==> src/rtl/pipe_ctrl_unit_pkg.sv <==
// Shared decode definitions for the pipeline control unit: opcode and funct
// constants, ALU control codes, the packed control bundle, and the decoders.
// Optional macro CTRL_IMM_LOGIC_EN adds decode of andi / ori / slti.
package ctrl_pkg;

    localparam logic [5:0] OP_RTYPE = 6'h00;
    localparam logic [5:0] OP_J     = 6'h02;
    localparam logic [5:0] OP_BEQ   = 6'h04;
    localparam logic [5:0] OP_BNE   = 6'h05;
    localparam logic [5:0] OP_ADDI  = 6'h08;
    localparam logic [5:0] OP_SLTI  = 6'h0A;
    localparam logic [5:0] OP_ANDI  = 6'h0C;
    localparam logic [5:0] OP_ORI   = 6'h0D;
    localparam logic [5:0] OP_LW    = 6'h23;
    localparam logic [5:0] OP_SW    = 6'h2B;

    localparam logic [5:0] FN_ADD = 6'h20;
    localparam logic [5:0] FN_SUB = 6'h22;
    localparam logic [5:0] FN_AND = 6'h24;
    localparam logic [5:0] FN_OR  = 6'h25;
    localparam logic [5:0] FN_NOR = 6'h27;
    localparam logic [5:0] FN_SLT = 6'h2A;

    localparam logic [3:0] ALU_AND = 4'b0000;
    localparam logic [3:0] ALU_OR  = 4'b0001;
    localparam logic [3:0] ALU_ADD = 4'b0010;
    localparam logic [3:0] ALU_SUB = 4'b0110;
    localparam logic [3:0] ALU_SLT = 4'b0111;
    localparam logic [3:0] ALU_NOR = 4'b1100;

    typedef struct packed {
        logic       reg_dst;
        logic       alu_src;
        logic       branch;
        logic       branch_neq;
        logic       mem_read;
        logic       mem_write;
        logic       mem_to_reg;
        logic       reg_write;
        logic [3:0] alu_ctl;
    } ctrl_t;

    // R-type ALU operation selected by funct; unknown funct falls back to add.
    function automatic logic [3:0] rtype_alu(input logic [5:0] fn);
        case (fn)
            FN_ADD:  return ALU_ADD;
            FN_SUB:  return ALU_SUB;
            FN_AND:  return ALU_AND;
            FN_OR:   return ALU_OR;
            FN_NOR:  return ALU_NOR;
            FN_SLT:  return ALU_SLT;
            default: return ALU_ADD;
        endcase
    endfunction

    // Main decoder; anything not recognised yields an all-zero bundle.
    function automatic ctrl_t decode(input logic [5:0] op, input logic [5:0] fn);
        ctrl_t c;
        c = '0;
        case (op)
            OP_RTYPE: begin
                c.reg_dst   = 1'b1;
                c.reg_write = 1'b1;
                c.alu_ctl   = rtype_alu(fn);
            end
            OP_LW: begin
                c.alu_src    = 1'b1;
                c.mem_read   = 1'b1;
                c.mem_to_reg = 1'b1;
                c.reg_write  = 1'b1;
                c.alu_ctl    = ALU_ADD;
            end
            OP_SW: begin
                c.alu_src   = 1'b1;
                c.mem_write = 1'b1;
                c.alu_ctl   = ALU_ADD;
            end
            OP_ADDI: begin
                c.alu_src   = 1'b1;
                c.reg_write = 1'b1;
                c.alu_ctl   = ALU_ADD;
            end
            OP_BEQ: begin
                c.branch  = 1'b1;
                c.alu_ctl = ALU_SUB;
            end
            OP_BNE: begin
                c.branch_neq = 1'b1;
                c.alu_ctl    = ALU_SUB;
            end
`ifdef CTRL_IMM_LOGIC_EN
            OP_ANDI: begin
                c.alu_src   = 1'b1;
                c.reg_write = 1'b1;
                c.alu_ctl   = ALU_AND;
            end
            OP_ORI: begin
                c.alu_src   = 1'b1;
                c.reg_write = 1'b1;
                c.alu_ctl   = ALU_OR;
            end
            OP_SLTI: begin
                c.alu_src   = 1'b1;
                c.reg_write = 1'b1;
                c.alu_ctl   = ALU_SLT;
            end
`endif
            default: c = '0;
        endcase
        return c;
    endfunction

    // Which source registers the ID instruction reads: {use_rs, use_rt}.
    function automatic logic [1:0] src_use(input logic [5:0] op);
        case (op)
            OP_RTYPE, OP_SW, OP_BEQ, OP_BNE: return 2'b11;
            OP_LW, OP_ADDI:                  return 2'b10;
`ifdef CTRL_IMM_LOGIC_EN
            OP_ANDI, OP_ORI, OP_SLTI:        return 2'b10;
`endif
            default:                         return 2'b00;
        endcase
    endfunction

endpackage

==> src/rtl/pipe_ctrl_unit_if.sv <==
// Bundle of ID-stage inputs and pipelined control outputs of pipe_ctrl_unit.
// master drives the instruction fields and branch outcome; slave is the unit.
interface pipe_ctrl_unit_if #(parameter int RA_W = 5);
    logic [5:0]      opcode;
    logic [5:0]      funct;
    logic [RA_W-1:0] id_rs;
    logic [RA_W-1:0] id_rt;
    logic            ex_br_taken;

    logic            ex_reg_dst;
    logic            ex_alu_src;
    logic            ex_branch;
    logic            ex_branch_neq;
    logic            ex_mem_read;
    logic            ex_mem_write;
    logic            ex_mem_to_reg;
    logic            ex_reg_write;
    logic [3:0]      ex_alu_ctl;
    logic [RA_W-1:0] ex_rt;

    logic            mem_mem_read;
    logic            mem_mem_write;
    logic            mem_mem_to_reg;
    logic            mem_reg_write;

    logic            wb_mem_to_reg;
    logic            wb_reg_write;

    logic            stall;
    logic            if_flush;
    logic            jump;

    modport master (
        output opcode, funct, id_rs, id_rt, ex_br_taken,
        input  ex_reg_dst, ex_alu_src, ex_branch, ex_branch_neq, ex_mem_read,
               ex_mem_write, ex_mem_to_reg, ex_reg_write, ex_alu_ctl, ex_rt,
               mem_mem_read, mem_mem_write, mem_mem_to_reg, mem_reg_write,
               wb_mem_to_reg, wb_reg_write, stall, if_flush, jump
    );

    modport slave (
        input  opcode, funct, id_rs, id_rt, ex_br_taken,
        output ex_reg_dst, ex_alu_src, ex_branch, ex_branch_neq, ex_mem_read,
               ex_mem_write, ex_mem_to_reg, ex_reg_write, ex_alu_ctl, ex_rt,
               mem_mem_read, mem_mem_write, mem_mem_to_reg, mem_reg_write,
               wb_mem_to_reg, wb_reg_write, stall, if_flush, jump
    );
endinterface

==> src/rtl/pipe_ctrl_unit_hazard_detect.sv <==
// Load-use hazard detector: a load in EX whose destination is a register the
// ID instruction reads forces a one-cycle stall. Register 0 never hazards.
module hazard_detect #(
    parameter int RA_W = 5
) (
    input  logic            ex_mem_read,
    input  logic [RA_W-1:0] ex_rt,
    input  logic [RA_W-1:0] id_rs,
    input  logic [RA_W-1:0] id_rt,
    input  logic            use_rs,
    input  logic            use_rt,
    output logic            load_use
);
    // Compare the load destination against each source actually read.
    always_comb begin
        load_use = 1'b0;
        if (ex_mem_read && (ex_rt != '0)) begin
            load_use = (use_rs && (ex_rt == id_rs)) || (use_rt && (ex_rt == id_rt));
        end
    end
endmodule

==> src/rtl/pipe_ctrl_unit.sv <==
// Pipeline control unit: decodes the ID instruction, carries its controls
// through ID/EX, EX/MEM and MEM/WB, and raises stall / flush / jump.
// Optional macro CTRL_IMM_LOGIC_EN (see ctrl_pkg) enables andi/ori/slti.
module pipe_ctrl_unit
    import ctrl_pkg::*;
#(
    parameter int RA_W = 5
) (
    input  logic          clk,
    input  logic          rst,
    pipe_ctrl_unit_if.slave bus
);
    ctrl_t           id_ctrl;
    logic [1:0]      id_use;
    logic            id_is_j;
    logic            load_use;
    logic            bubble;

    ctrl_t           ex_ctrl_p0;
    logic [RA_W-1:0] ex_rt_p0;
    logic [3:0]      mem_ctrl_p1;   // {mem_read, mem_write, mem_to_reg, reg_write}
    logic [1:0]      wb_ctrl_p2;    // {mem_to_reg, reg_write}

    assign id_ctrl = decode(bus.opcode, bus.funct);
    assign id_use  = src_use(bus.opcode);
    assign id_is_j = (bus.opcode == OP_J);

    hazard_detect #(.RA_W(RA_W)) u_hazard (
        .ex_mem_read (ex_ctrl_p0.mem_read),
        .ex_rt       (ex_rt_p0),
        .id_rs       (bus.id_rs),
        .id_rt       (bus.id_rt),
        .use_rs      (id_use[1]),
        .use_rt      (id_use[0]),
        .load_use    (load_use)
    );

    // Hazard outputs: taken branch outranks load-use, reset silences all.
    always_comb begin
        bus.stall    = 1'b0;
        bus.if_flush = 1'b0;
        bus.jump     = 1'b0;
        bubble       = 1'b0;
        if (!rst) begin
            if (bus.ex_br_taken) begin
                bus.if_flush = 1'b1;
                bubble       = 1'b1;
            end else begin
                bus.stall    = load_use;
                bubble       = load_use;
                bus.jump     = id_is_j;
                bus.if_flush = id_is_j;
            end
        end
    end

    // ---- ID -> EX / EX -> MEM / MEM -> WB boundaries ----
    always_ff @(posedge clk) begin
        if (rst) begin
            ex_ctrl_p0  <= '0;
            ex_rt_p0    <= '0;
            mem_ctrl_p1 <= '0;
            wb_ctrl_p2  <= '0;
        end else begin
            ex_ctrl_p0  <= bubble ? '0 : id_ctrl;
            ex_rt_p0    <= bubble ? '0 : bus.id_rt;
            mem_ctrl_p1 <= {ex_ctrl_p0.mem_read, ex_ctrl_p0.mem_write,
                            ex_ctrl_p0.mem_to_reg, ex_ctrl_p0.reg_write};
            wb_ctrl_p2  <= {mem_ctrl_p1[1], mem_ctrl_p1[0]};
        end
    end

    assign bus.ex_reg_dst     = ex_ctrl_p0.reg_dst;
    assign bus.ex_alu_src     = ex_ctrl_p0.alu_src;
    assign bus.ex_branch      = ex_ctrl_p0.branch;
    assign bus.ex_branch_neq  = ex_ctrl_p0.branch_neq;
    assign bus.ex_mem_read    = ex_ctrl_p0.mem_read;
    assign bus.ex_mem_write   = ex_ctrl_p0.mem_write;
    assign bus.ex_mem_to_reg  = ex_ctrl_p0.mem_to_reg;
    assign bus.ex_reg_write   = ex_ctrl_p0.reg_write;
    assign bus.ex_alu_ctl     = ex_ctrl_p0.alu_ctl;
    assign bus.ex_rt          = ex_rt_p0;

    assign bus.mem_mem_read   = mem_ctrl_p1[3];
    assign bus.mem_mem_write  = mem_ctrl_p1[2];
    assign bus.mem_mem_to_reg = mem_ctrl_p1[1];
    assign bus.mem_reg_write  = mem_ctrl_p1[0];

    assign bus.wb_mem_to_reg  = wb_ctrl_p2[1];
    assign bus.wb_reg_write   = wb_ctrl_p2[0];
endmodule

==> src/flat_wrapper.sv <==
// flat-port wrapper written by rule: the top's interface ports become plain ports
module pipe_ctrl_unit_flat import ctrl_pkg::*;
#(
    parameter int RA_W = 5
)
  (clk, rst, bus_opcode, bus_funct, bus_id_rs, bus_id_rt, bus_ex_br_taken, bus_ex_reg_dst, bus_ex_alu_src, bus_ex_branch, bus_ex_branch_neq, bus_ex_mem_read, bus_ex_mem_write, bus_ex_mem_to_reg, bus_ex_reg_write, bus_ex_alu_ctl, bus_ex_rt, bus_mem_mem_read, bus_mem_mem_write, bus_mem_mem_to_reg, bus_mem_reg_write, bus_wb_mem_to_reg, bus_wb_reg_write, bus_stall, bus_if_flush, bus_jump);
  pipe_ctrl_unit_if #(.RA_W(RA_W)) bus_i ();
  input  logic clk;
  input  logic rst;
  input wire logic [$bits(bus_i.opcode)-1:0] bus_opcode;
  input wire logic [$bits(bus_i.funct)-1:0] bus_funct;
  input wire logic [$bits(bus_i.id_rs)-1:0] bus_id_rs;
  input wire logic [$bits(bus_i.id_rt)-1:0] bus_id_rt;
  input wire logic [$bits(bus_i.ex_br_taken)-1:0] bus_ex_br_taken;
  output wire logic [$bits(bus_i.ex_reg_dst)-1:0] bus_ex_reg_dst;
  output wire logic [$bits(bus_i.ex_alu_src)-1:0] bus_ex_alu_src;
  output wire logic [$bits(bus_i.ex_branch)-1:0] bus_ex_branch;
  output wire logic [$bits(bus_i.ex_branch_neq)-1:0] bus_ex_branch_neq;
  output wire logic [$bits(bus_i.ex_mem_read)-1:0] bus_ex_mem_read;
  output wire logic [$bits(bus_i.ex_mem_write)-1:0] bus_ex_mem_write;
  output wire logic [$bits(bus_i.ex_mem_to_reg)-1:0] bus_ex_mem_to_reg;
  output wire logic [$bits(bus_i.ex_reg_write)-1:0] bus_ex_reg_write;
  output wire logic [$bits(bus_i.ex_alu_ctl)-1:0] bus_ex_alu_ctl;
  output wire logic [$bits(bus_i.ex_rt)-1:0] bus_ex_rt;
  output wire logic [$bits(bus_i.mem_mem_read)-1:0] bus_mem_mem_read;
  output wire logic [$bits(bus_i.mem_mem_write)-1:0] bus_mem_mem_write;
  output wire logic [$bits(bus_i.mem_mem_to_reg)-1:0] bus_mem_mem_to_reg;
  output wire logic [$bits(bus_i.mem_reg_write)-1:0] bus_mem_reg_write;
  output wire logic [$bits(bus_i.wb_mem_to_reg)-1:0] bus_wb_mem_to_reg;
  output wire logic [$bits(bus_i.wb_reg_write)-1:0] bus_wb_reg_write;
  output wire logic [$bits(bus_i.stall)-1:0] bus_stall;
  output wire logic [$bits(bus_i.if_flush)-1:0] bus_if_flush;
  output wire logic [$bits(bus_i.jump)-1:0] bus_jump;
  assign bus_i.opcode = bus_opcode;
  assign bus_i.funct = bus_funct;
  assign bus_i.id_rs = bus_id_rs;
  assign bus_i.id_rt = bus_id_rt;
  assign bus_i.ex_br_taken = bus_ex_br_taken;
  assign bus_ex_reg_dst = bus_i.ex_reg_dst;
  assign bus_ex_alu_src = bus_i.ex_alu_src;
  assign bus_ex_branch = bus_i.ex_branch;
  assign bus_ex_branch_neq = bus_i.ex_branch_neq;
  assign bus_ex_mem_read = bus_i.ex_mem_read;
  assign bus_ex_mem_write = bus_i.ex_mem_write;
  assign bus_ex_mem_to_reg = bus_i.ex_mem_to_reg;
  assign bus_ex_reg_write = bus_i.ex_reg_write;
  assign bus_ex_alu_ctl = bus_i.ex_alu_ctl;
  assign bus_ex_rt = bus_i.ex_rt;
  assign bus_mem_mem_read = bus_i.mem_mem_read;
  assign bus_mem_mem_write = bus_i.mem_mem_write;
  assign bus_mem_mem_to_reg = bus_i.mem_mem_to_reg;
  assign bus_mem_reg_write = bus_i.mem_reg_write;
  assign bus_wb_mem_to_reg = bus_i.wb_mem_to_reg;
  assign bus_wb_reg_write = bus_i.wb_reg_write;
  assign bus_stall = bus_i.stall;
  assign bus_if_flush = bus_i.if_flush;
  assign bus_jump = bus_i.jump;
  pipe_ctrl_unit #(.RA_W(RA_W)) u_core (.clk(clk), .rst(rst), .bus(bus_i));
endmodule
==> config.mk <==
export PLATFORM = ihp-sg13g2
export DESIGN_NAME = pipe_ctrl_unit_flat
export DESIGN_NICKNAME = d
export VERILOG_FILES = /design/src/rtl/pipe_ctrl_unit_pkg.sv /design/src/rtl/pipe_ctrl_unit_if.sv /design/src/rtl/pipe_ctrl_unit_hazard_detect.sv /design/src/rtl/pipe_ctrl_unit.sv /design/src/flat_wrapper.sv
export SDC_FILE = /design/constraint.sdc
export NUM_CORES = 1
export LEC_CHECK = 0
export BUFFER_PORTS_ARGS = -buffer_cell sg13g2_buf_2
export CAP_MARGIN = 20
export CORE_MARGIN = 20
export CORE_UTILIZATION = 40
export CTS_CLUSTER_SIZE = 5
export DETAILED_ROUTE_END_ITERATION = 8
export PLACE_DENSITY = 0.67
export SETUP_SLACK_MARGIN = 0.5
export SLEW_MARGIN = 15
export SYNTH_ARGS = -nofsm -noshare
export SYNTH_HDL_FRONTEND = slang
export SYNTH_SLANG_ARGS = --single-unit
==> constraint.sdc <==
create_clock -name clk -period 2.1 [get_ports clk]
set_input_delay 0.42 -clock clk [delete_from_list [all_inputs] [get_ports clk]]
set_output_delay 0.42 -clock clk [all_outputs]
set_load 0.1 [all_outputs]
==> results of run 1 <==
## final cells by class
| type | instances | area share (%) |
|---|---|---|
| multi-input cells | 83 | 29.68 |
| clock buffers | 5 | 2.319 |
| flip-flops and latches | 21 | 33.10 |
| repair buffers | 72 | 29.16 |
| clock inverters | 3 | 0.5217 |
| inverters | 2 | 0.3478 |
| tie cells | 21 | 4.870 |
## flip-flops by register name, summed over array words and instances (netlist names)
register and cells:
u_core.bus.ex_mem_read 1, u_core.bus.ex_alu_ctl 4, u_core.wb_ctrl_p2 2, u_core.bus.ex_branch_neq 1, u_core.bus.ex_reg_dst 1, u_core.bus.ex_alu_src 1
u_core.bus.ex_rt 5, u_core.bus.ex_mem_write 1, u_core.bus.ex_branch 1, u_core.mem_ctrl_p1 3, u_core.bus.ex_reg_write 1
## Yosys cell counts, drive strengths merged
master	count	area [sq um]
nand4	2	21.77
nor3	10	90.72
inv	2	10.89
dfrbpq	21	1029
mux2	1	18.14
nand3	4	36.29
nand2	4	29.03
nand3b	4	50.80
nor2b	16	148.8
or2	3	27.22
buf	4	47.17
nor4	5	54.43
and2	1	9.072
a21oi	5	50.80
nor2	6	43.55
a221oi	1	14.52
xnor2	4	58.06
tiehi	1	7.258
a22oi	2	21.70
or4	2	29.03
or3	3	38.10
o21ai	3	27.22
xor2	6	87.09
and4	1	14.52
## power by group
group	internal, mW	switching (mW)
Combinational	0.0611	0.0724
Sequential	0.550	0.00494
Clock	0.0919	0.0881
## kinds of logic after synthesis
family	after synthesis
DFF	21
buffers and inverters	6
AOI/OAI and AO/OA	11
xor gates and xnor gates	10
and+or+nand+nor	61
other	1
muxes	1
## worst register-to-register path, stage delays in order, from the launching register on
cell	delay, ns
dfrbpq_2	0.21
xnor2_1	0.10
nand4_1	0.12
or4_1	0.25
buf_1	0.10
a22oi_1	0.29
nor2_1	0.10
## final timing paths
check | start | endpoint | slack [ns] | cells past startpoint
setup / recovery | bus_opcode[1] | u_core.bus.ex_alu_ctl[2] | 0.36 | 16
hold / removal | u_core.bus.ex_mem_write | u_core.mem_ctrl_p1[2] | 0.28 | 1
setup reg to reg | u_core.bus.ex_rt[4] | u_core.bus.ex_alu_src | 0.80 | 6
hold reg to reg | u_core.bus.ex_mem_write | u_core.mem_ctrl_p1[2] | 0.28 | 1
## layer usage
| layer | global-route usage [%] | vias to the layer above |
|---|---|---|
| Metal5 | 0 | - |
| Metal3 | 8.331 | 41 |
| Metal4 | 0 | 0 |
| Metal2 | 15.75 | 487 |
| Metal1 | - | 578 |
## placed cells by master (no fill, tap or decap), types with 2 or more instances in the layout
cell	n
buf_2	39
tiehi	21
buf_1	19
dfrbpq_1	17
nor2b_1	12
nor3_1	8
buf_4	7
buf_8	7
xor2_1	6
inv_1	5
nor2_1	5
buf_16	5
nand3b_1	4
nor2b_2	4
nand2_1	4
xnor2_1	4
nand3_1	4
dfrbpq_2	4
or2_1	3
or3_1	3
o21ai_1	3
nor4_1	3
a21oi_1	3
a21oi_2	2
nor3_2	2
nor4_2	2
nand4_1	2
or4_1	2
a22oi_1	2
## repair_timing
action                     CTS  global route
setup endpoints to repair    3             7
setup buffers               13             7
gates resized for setup     13            15
pin swaps                    4            11
hold buffers                 0             0
## stage by stage
| stage | power [mW] | utilization (%) | hold WS [ns] | std cells |
|---|---|---|---|---|
| floorplan | 0.6288 | - | 0.4728 | 131 |
| global placement | 0.6608 | 57.85 | 0.2600 | 179 |
| detailed placement | 0.6629 | 57.85 | 0.2666 | 179 |
| CTS | 0.8592 | 65.31 | 0.2789 | 200 |
| global route | 0.8993 | 69.98 | 0.2898 | 207 |
| finish | 0.8685 | 69.98 | 0.2759 | 207 |
==> impl_metrics.yaml, run 1 <==
worst_setup_path:
  crit_family: "buffers and inverters"
  critPathLaunchType: "input pin"
  end_kind: "register"
  max_stage_delay_ns: 0.16
  worst-setup-path-type: "in -> reg"
  cpMaxStageDelayCell: "or3_1"
  critPathArrivalTime_ns: 1.80
  crit_path_max_fanout: 4
  cp.required_ns: 2.17
  crit_path_frequent_cell: "buf_1"
  timing.critical_path.buf_inv: 11
  crit_path_cell_trace: "buf_16 -> or3_1 -> buf_1 -> buf_1 -> buf_1 -> buf_1 -> buf_1 -> buf_1 -> buf_1 -> buf_1 -> buf_1 -> buf_1 -> nor3_2 -> nand4_1 -> a21oi_1 -> nor2b_2"
synth:
  yosys_synthesis_warning_count: 1
  area_fraction_in_compound_gates_after_synthesis_pct: 5.814
  parity_gate_share_of_the_synthesized_area_counting_xor_and_xnor_cells_pct: 7.387
  synthCells: 111
  synth_sequential_area_ratio_pct: 52.36
  synth_comb_area_leader: "simple AND/OR/NAND/NOR gates"
  yosys.area_share.simple_pct: 30.20
  postSynthRegisterBits: 21
  avgSynthCellArea_sq_um: 17.70
  synth_area_sq_um: 1965
  synth.distinct_cells: 28
  synthMuxAreaShare_pct: 0.9234
finish:
  fin_nets: 231
  n_fill_cell: 216
  multiInputGateArea_sq_um: 929.0
  drive_above_1_share_pct: 35.75
  antenna_cells_inserted: 0
  area_growth_syn_to_layout_pct: 59.28
  final_design_area_no_fill_sq_um: 3130
  area.sequential_sq_um: 1036
timing:
  timing_max_transition_violations_final: 0
  fin_ws_ns: 0.3639
  setup_repair_after_global_routing_missed_its_margin: "true"
  maxSlewHeadroom_pct: 85.93
  worst_slew_pin_slew_ns: 0.3527
  tns_ns: 0
  post-route-min-period_ns: 1.736
  final_hold_viol_count: 0
  fmaxAchievable_mhz: 576.0
  finClkSkew_ns: 0.003729
  drv_fanout: 0
  period_share_pct: 82.67
  finalSetupViolCount: 0
placement:
  gpl.final_weighted_congestion: 0.5266
  dp_slack_ns: 0.3176
  io_buffers: 50
  dpl_cell_area_sq_um: 2587
  place_hpwl_um: 3691
outcome:
  run_status: "complete, no violations"
clock_network:
  cts.reportedPaths.clkPinSlew_ns: 0.04
  clk_latency_ns: 0.19
  cts_buffers: 5
  clkSinkCount: 21
  cts.path.max_buffers: 2
  tritoncts: "done"
  root_buffer: "buf_4"
  htree_levels: 2
routing:
  routedWlPerCell_um: 24.90
  total_wirelength_of_the_detailed_routed_design_um: 5155
  post_detailed_route_drc_marker_count: 0
  metal4_routed_wl_um: 229
  route.metal3.wl_um: 2081
  first_iter_violations: 65
  dr_total_vias: 1106
  dr.pass1.iters: 4
  detail_routed_via_count_per_cell: 5.343
  final_antenna_violating_net_count: 0
  wl_metal2_um: 2844
  route.top_layer_used: "Metal4"
global_route:
  grtUsageTotal_pct: 5.781
  grt_pass1_wl_um: 7545
  global_route.overflow_total: 0
  grt_max_degree: 9
  antenna_found_initial: 0
  first_global_vias: 1090
die:
  rows: 17
  pin_count: 51
  die_footprint_sq_um: 12120
  floorplan.tapcells: 0
  die_height_um: 110.1
  die-width_um: 110.1
  initial_utilization_pct: 43.94
  design.core.area_sq_um: 4473
pwr:
  total_leakage_power_nw: 107.5
  power-per-cell-area_nw_per_um2: 277.5
  max-vdd-ir-drop_mv: 2.308
worst_hold_path:
  timing.hold.worst.class: "reg -> reg"
run:
  maxCapViolCount: 0
No activity file was read; power rests on OpenSTA's default activity.
==> run 2, diff against run 1 <==
--- a/config.mk
+++ b/config.mk
@@ -5,13 +5,14 @@
 export SDC_FILE = /design/constraint.sdc
 export NUM_CORES = 1
 export LEC_CHECK = 0
+export ABC_AREA = 1
 export BUFFER_PORTS_ARGS = -buffer_cell sg13g2_buf_2
 export CAP_MARGIN = 20
 export CORE_MARGIN = 20
 export CORE_UTILIZATION = 40
 export CTS_CLUSTER_SIZE = 5
 export DETAILED_ROUTE_END_ITERATION = 8
-export PLACE_DENSITY = 0.67
+export PLACE_DENSITY = 0.68
 export SETUP_SLACK_MARGIN = 0.5
 export SLEW_MARGIN = 15
 export SYNTH_ARGS = -nofsm -noshare
==> constraint.sdc (replaced) <==
create_clock -name clk -period 1.6 [get_ports clk]
set_input_delay 0.32 -clock clk [delete_from_list [all_inputs] [get_ports clk]]
set_output_delay 0.32 -clock clk [all_outputs]
set_load 0.1 [all_outputs]
==> run 2 against run 1 <==
Clock power about the same; via count shrank 11%; area after synthesis shrank 3.0%; utilization is 3.8 points lower; critical endpoint is now bus_stall; largest cell class unchanged; highest routed layer unchanged.
==> impl_metrics.yaml, run 2 <==
finish:
  largest_register_ff_count: 5
  postLayoutCoreUtil_pct: 66.23
  antenna_cells_inserted: 0
  area.sequential_sq_um: 1038
  layout.cells.most_common_list: "53 x buf_2, 21 x tiehi, 18 x nor2b_1"
  area_growth_syn_to_layout_pct: 53.33
  drive_above_1_share_pct: 42.86
  n_fill_cell: 223
  multiInputGateArea_sq_um: 836.4
  layout_commonest_cell: "buf_2"
  fin_nets: 234
worst_setup_path:
  r2r_slack_ns: 0.42
  worst-setup-path-type: "in -> out"
  critPathLaunchType: "input pin"
  max_stage_delay_ns: 0.16
  critPathArrivalTime_ns: 1.12
  cp.required_ns: 1.28
  crit_path_cell_trace: "buf_2 -> nor3_2 -> nand2_2 -> nand3_1 -> nand2_1 -> nand2_2 -> nand2_2 -> nor2_2 -> buf_8"
  worst_r2r_path_depth: 10
  crit_path_max_fanout: 4
  cpMaxStageDelayCell: "nor3_2"
  timing.rr.start: "u_core.bus.ex_rt[0]"
  end_kind: "output port"
  crit_path_frequent_cell: "nand2_2"
  r2r_end: "u_core.bus.ex_alu_ctl[3]"
die:
  die_height_um: 109.0
  design.core.area_sq_um: 4411
  pin_count: 51
  floorplan.tapcells: 0
  die-width_um: 109.0
  initial_utilization_pct: 43.19
  rows: 17
  die_footprint_sq_um: 11880
global_route:
  grtUsageTotal_pct: 5.417
  grt_pass1_wl_um: 6847
  global_route.overflow_total: 0
  grt_max_degree: 8
  antenna_found_initial: 0
  first_global_vias: 1003
clock_network:
  root_buffer: "buf_2"
  cts.reportedPaths.clkPinSlew_ns: 0.07
  tritoncts: "done"
  clkSinkCount: 21
  htree_levels: 2
  clk_latency_ns: 0.20
  cts_buffers: 5
  cts.path.max_buffers: 2
outcome:
  run_status: "complete, no violations"
pwr:
  power.clock.fraction_pct: 17.7
  netSwitchingFraction_pct: 18.76
  power-per-cell-area_nw_per_um2: 353.8
  max-vdd-ir-drop_mv: 1.864
  power.sequential.fraction_pct: 69.3
  power.total_mw: 1.033
  power.combinational.fraction_pct: 13.0
  switchingPower_uw: 193.9
  cellInternalPower_uw: 839.5
  total_leakage_power_nw: 113.6
synth:
  synth.distinct_cells: 20
  synth_sequential_area_ratio_pct: 54.00
  synthMuxAreaShare_pct: 0
  yosys-top-cells-count: "21 x dfrbpq_1, 18 x nor2b_1, 15 x nor2_1, 9 x inv_1, 9 x nand2_1"
  cells_taking_the_most_area_after_synthesis: "dfrbpq_1 54%, nor2b_1 8.6%, nor2_1 5.7%, xnor2_1 4.6%, nand2_1 3.4%"
  post-synth-top-area-fraction_pct: 54.00
  postSynthRegisterBits: 21
  parity_gate_share_of_the_synthesized_area_counting_xor_and_xnor_cells_pct: 7.619
  synth_top_area_cell: "dfrbpq_1"
  synth_area_sq_um: 1905
  synth_ff_type: "dfrbpq_1"
  yosys_synthesis_warning_count: 1
  synth_comb_area_leader: "simple AND/OR/NAND/NOR gates"
  area_fraction_in_compound_gates_after_synthesis_pct: 2.857
  avgSynthCellArea_sq_um: 16.15
  synthCells: 118
  synth.most_common_cell: "dfrbpq_1"
  yosys.area_share.simple_pct: 30.10
routing:
  dr_total_vias: 989
  dr.pass1.iters: 4
  first_iter_violations: 40
  post_detailed_route_drc_marker_count: 0
  routedWlPerCell_um: 22.13
  total_wirelength_of_the_detailed_routed_design_um: 4647
  detail_routed_via_count_per_cell: 4.710
  final_antenna_violating_net_count: 0
worst_hold_path:
  worst_hold_path.endpoint: "u_core.bus.ex_rt[3]"
  worstHoldPathCells: 2
  timing.hold.worst.start: "bus_id_rt[3]"
  timing.hold.worst.class: "in -> reg"
placement:
  gpl.final_weighted_congestion: 0.5730
  io_buffers: 50
  place_hpwl_um: 3617
timing:
  fmaxAchievable_mhz: 693.0
  finalSetupViolCount: 0
  maxSlewHeadroom_pct: 87.91
  final_hold_viol_count: 0
  finClkSkew_ns: 0.009892
  drv_fanout: 0
  setup_repair_after_global_routing_missed_its_margin: "true"
  timing_max_transition_violations_final: 0
  tns_ns: 0
  post-route-min-period_ns: 1.443
  whs_ns: 0.2744
  worst_slew_pin_slew_ns: 0.3031
  period_share_pct: 90.18
run:
  maxCapViolCount: 0
==> run 2: critical path, delay by kind of cell <==
kind	cells	cell delay [ns]
simple gates	7	0.60
buf+inv	2	0.19
==> run 2: cell families after synthesis <==
family / count (synthesis)
flip-flops: 21
other: 1
XOR/XNOR: 10
buffers and inverters: 15
AO/OA/AOI/OAI: 6
AND/OR/NAND/NOR: 65
==> run 2: power groups by stage <==
stage,Sequential [mW],Combinational (mW),Clock [mW]
global route,0.714,0.144,0.213
finish,0.717,0.134,0.183
global placement,0.731,0.107,0
detailed placement,0.731,0.110,0
floorplan,0.752,0.0466,0
CTS,0.717,0.125,0.191
==> run 2: what timing repair did <==
| item | 4_1_cts | 5_1_grt |
|---|---|---|
| gates resized for setup | 13 | 7 |
| hold buffers | 0 | 0 |
| endpoints found under the setup margin | 10 | 19 |
| pin swaps | 5 | 5 |
| setup buffers | 8 | 7 |
==> run 2: how the worst max path moves through the flow <==
stage	from	endpoint	slack, ns	cells after the start
finish	bus_opcode[4]	bus_stall	0.16	9
global route	u_core.bus.ex_rt[0]	bus_stall	0.1	8
CTS	bus_opcode[4]	bus_stall	0.20	9
detailed placement	bus_opcode[1]	bus_stall	0.14	9
global placement	bus_opcode[1]	bus_stall	0.14	9
floorplan	bus_opcode[1]	bus_stall	0.15	7
==> run 2: stage by stage <==
stage / instances / instance area [sq um] / setup WS [ns]
4_1_cts: 203 / 2827 / 0.1988
2_1_floorplan: 138 / 2110 / 0.1460
6_report: 210 / 2921 / 0.1570
3_5_place_dp: 187 / 2569 / 0.1391
5_1_grt: 210 / 2921 / 0.09747
3_3_place_gp: 187 / 2569 / 0.1413
==> run 2: layer usage <==
layer / routed length, um / vias up / GRT usage (%) / share of wire, %
Metal1: - / 545 / - / -
Metal3: 1706 / 14 / 7.347 / 37
Metal4: 69 / 0 / 0 / 1.5
Metal2: 2870 / 430 / 15.41 / 62
Metal5: 0 / - / 0 / 0
==> run 2: cell type report <==
| class | instances | share of cell area [%] |
|---|---|---|
| flip-flops and latches | 21 | 35.53 |
| multi-input cells | 81 | 28.63 |
| repair buffers | 66 | 25.34 |
| tie cells | 21 | 5.217 |
| inverters | 13 | 3.168 |
| clock buffers | 5 | 1.553 |
| clock inverters | 3 | 0.5590 |
==> run 3, diff against run 2 <==
--- a/config.mk
+++ b/config.mk
@@ -8,7 +8,6 @@
 export ABC_AREA = 1
 export BUFFER_PORTS_ARGS = -buffer_cell sg13g2_buf_2
 export CAP_MARGIN = 20
-export CORE_MARGIN = 20
 export CORE_UTILIZATION = 40
 export CTS_CLUSTER_SIZE = 5
 export DETAILED_ROUTE_END_ITERATION = 8
==> run 3 against run 2 <==
Clock power is essentially flat; clock-buffer cell count is the same; first-iteration DRC count grew 140%; sequential power is essentially flat; flip-flop and latch count is the same; design area grew 6.3%; worst hold slack is essentially flat.
==> impl_metrics.yaml, run 3 (same netlist as run 2, synthesis figures left out) <==
outcome:
  run_status: "complete, no violations"
finish:
  drive_above_1_share_pct: 40.53
  layout_commonest_cell: "buf_2"
  fin_nets: 251
  final_design_area_no_fill_sq_um: 3106
  largest_register_ff_count: 5
  antenna_cells_inserted: 0
  finish.cell_count_without_fillers: 227
  area_growth_syn_to_layout_pct: 63.05
  postLayoutCoreUtil_pct: 70.42
  layout.cells.most_common_list: "48 x buf_2, 30 x buf_1, 21 x tiehi"
timing:
  maxSlewHeadroom_pct: 91.17
  timing_max_transition_violations_final: 0
  final_hold_viol_count: 0
  setup_repair_after_global_routing_missed_its_margin: "true"
  period_share_pct: 89.35
  tns_ns: 0
  finClkSkew_ns: 0.008526
  worst_slew_pin_slew_ns: 0.2213
  fmaxAchievable_mhz: 699.5
  whs_ns: 0.2742
  drv_fanout: 0
  fin_ws_ns: 0.1704
  finalSetupViolCount: 0
  post-route-min-period_ns: 1.430
routing:
  detail_routed_via_count_per_cell: 4.670
  routedWlPerCell_um: 19.59
  post_detailed_route_drc_marker_count: 0
  final_antenna_violating_net_count: 0
  first_iter_violations: 95
  total_wirelength_of_the_detailed_routed_design_um: 4448
  dr_total_vias: 1060
  dr.pass1.iters: 4
placement:
  dp_slack_ns: 0.1293
  dpl_cell_area_sq_um: 2569
  placed_cells: 187
  place_hpwl_um: 3314
  gpl.final_weighted_congestion: 0.5094
  io_buffers: 50
worst_setup_path:
  r2r_slack_ns: 0.46
  end_kind: "output port"
  timing.rr.start: "u_core.bus.ex_rt[4]"
  critPathArrivalTime_ns: 1.11
  worst-setup-path-type: "in -> out"
  crit_path_max_fanout: 3
  cp.required_ns: 1.28
  r2r_end: "u_core.bus.ex_alu_ctl[1]"
  critPathLaunchType: "input pin"
  worst_r2r_path_depth: 9
die:
  die_height_um: 104.0
  die_footprint_sq_um: 10820
  rows: 17
  floorplan.tapcells: 0
  pin_count: 51
  design.core.area_sq_um: 4411
  initial_utilization_pct: 43.19
  die-width_um: 104.0
clock_network:
  tritoncts: "done"
  htree_levels: 2
  cts.path.max_buffers: 2
  clkSinkCount: 21
  cts_buffers: 5
  clk_latency_ns: 0.20
  root_buffer: "buf_2"
  cts.reportedPaths.clkPinSlew_ns: 0.07
  post_cts_hold_buffer_count: 0
global_route:
  grt_pass1_wl_um: 6724
  grt_max_degree: 8
  first_global_vias: 1071
  global_route.overflow_total: 0
  antenna_found_initial: 0
  grtUsageTotal_pct: 5.837
run:
  maxCapViolCount: 0
worst_hold_path:
  timing.hold.worst.class: "in -> reg"
  worst_hold_path.endpoint: "u_core.bus.ex_rt[2]"
  worstHoldPathCells: 2
  timing.hold.worst.start: "bus_id_rt[2]"
pwr:
  cellInternalPower_uw: 847.9
  netSwitchingFraction_pct: 18.79
  max-vdd-ir-drop_mv: 1.390
  power.total_mw: 1.044
  power.clock.fraction_pct: 17.6
  switchingPower_uw: 196.3
  power-per-cell-area_nw_per_um2: 336.2
  total_leakage_power_nw: 104.3
  power.sequential.fraction_pct: 68.6
  power.combinational.fraction_pct: 13.8
-- run 3: worst max-delay path by stage --
stage / startpoint / end / cells past startpoint
after floorplan: bus_opcode[1] / bus_stall / 7
after global placement: bus_opcode[1] / bus_stall / 9
after detailed placement: bus_opcode[1] / bus_stall / 9
after CTS: u_core.bus.ex_rt[2] / bus_stall / 8
after global routing: u_core.bus.ex_rt[4] / bus_stall / 7
final: bus_opcode[5] / bus_stall / 9
-- run 3: area by class of cell --
cell class | instances | area [sq um]
fill | 219 | 1305
sequential | 21 | 1038
timing repair buffer | 83 | 899.9
multi-input combinational | 81 | 852.8
tie | 21 | 152.4
inverter | 13 | 101.6
clock buffer | 5 | 45.36
clock inverter | 3 | 16.33
-- run 3: critical path, stage by stage --
cell	delay, ns
buf_16	0.06
nor3_2	0.13
buf_1	0.11
buf_1	0.08
a21oi_2	0.07
a21oi_2	0.08
nand2_2	0.07
nor2_2	0.07
buf_8	0.12
-- run 3: power by group through the flow --
stage               Sequential (mW)  Clock [mW]  Combinational [mW]
floorplan                     0.752           0              0.0466
global placement              0.731           0               0.107
detailed placement            0.731           0               0.109
CTS                           0.716       0.189               0.133
global route                  0.714       0.221               0.153
finish                        0.717       0.184               0.144
-- run 3: timing repair --
action                     CTS  global route
pin swaps                   14             7
gates cloned                 0             0
setup buffers               25             7
setup endpoints to repair    9            20
hold endpoints to repair     0             0
resized for setup           17             9
-- run 3: layer usage --
metal	share of wire (%)	global-route usage (%)	wire [um]
Metal5	0	0	0
Metal4	2.8	0	126
Metal3	39	8.347	1736
Metal2	58	16.01	2585
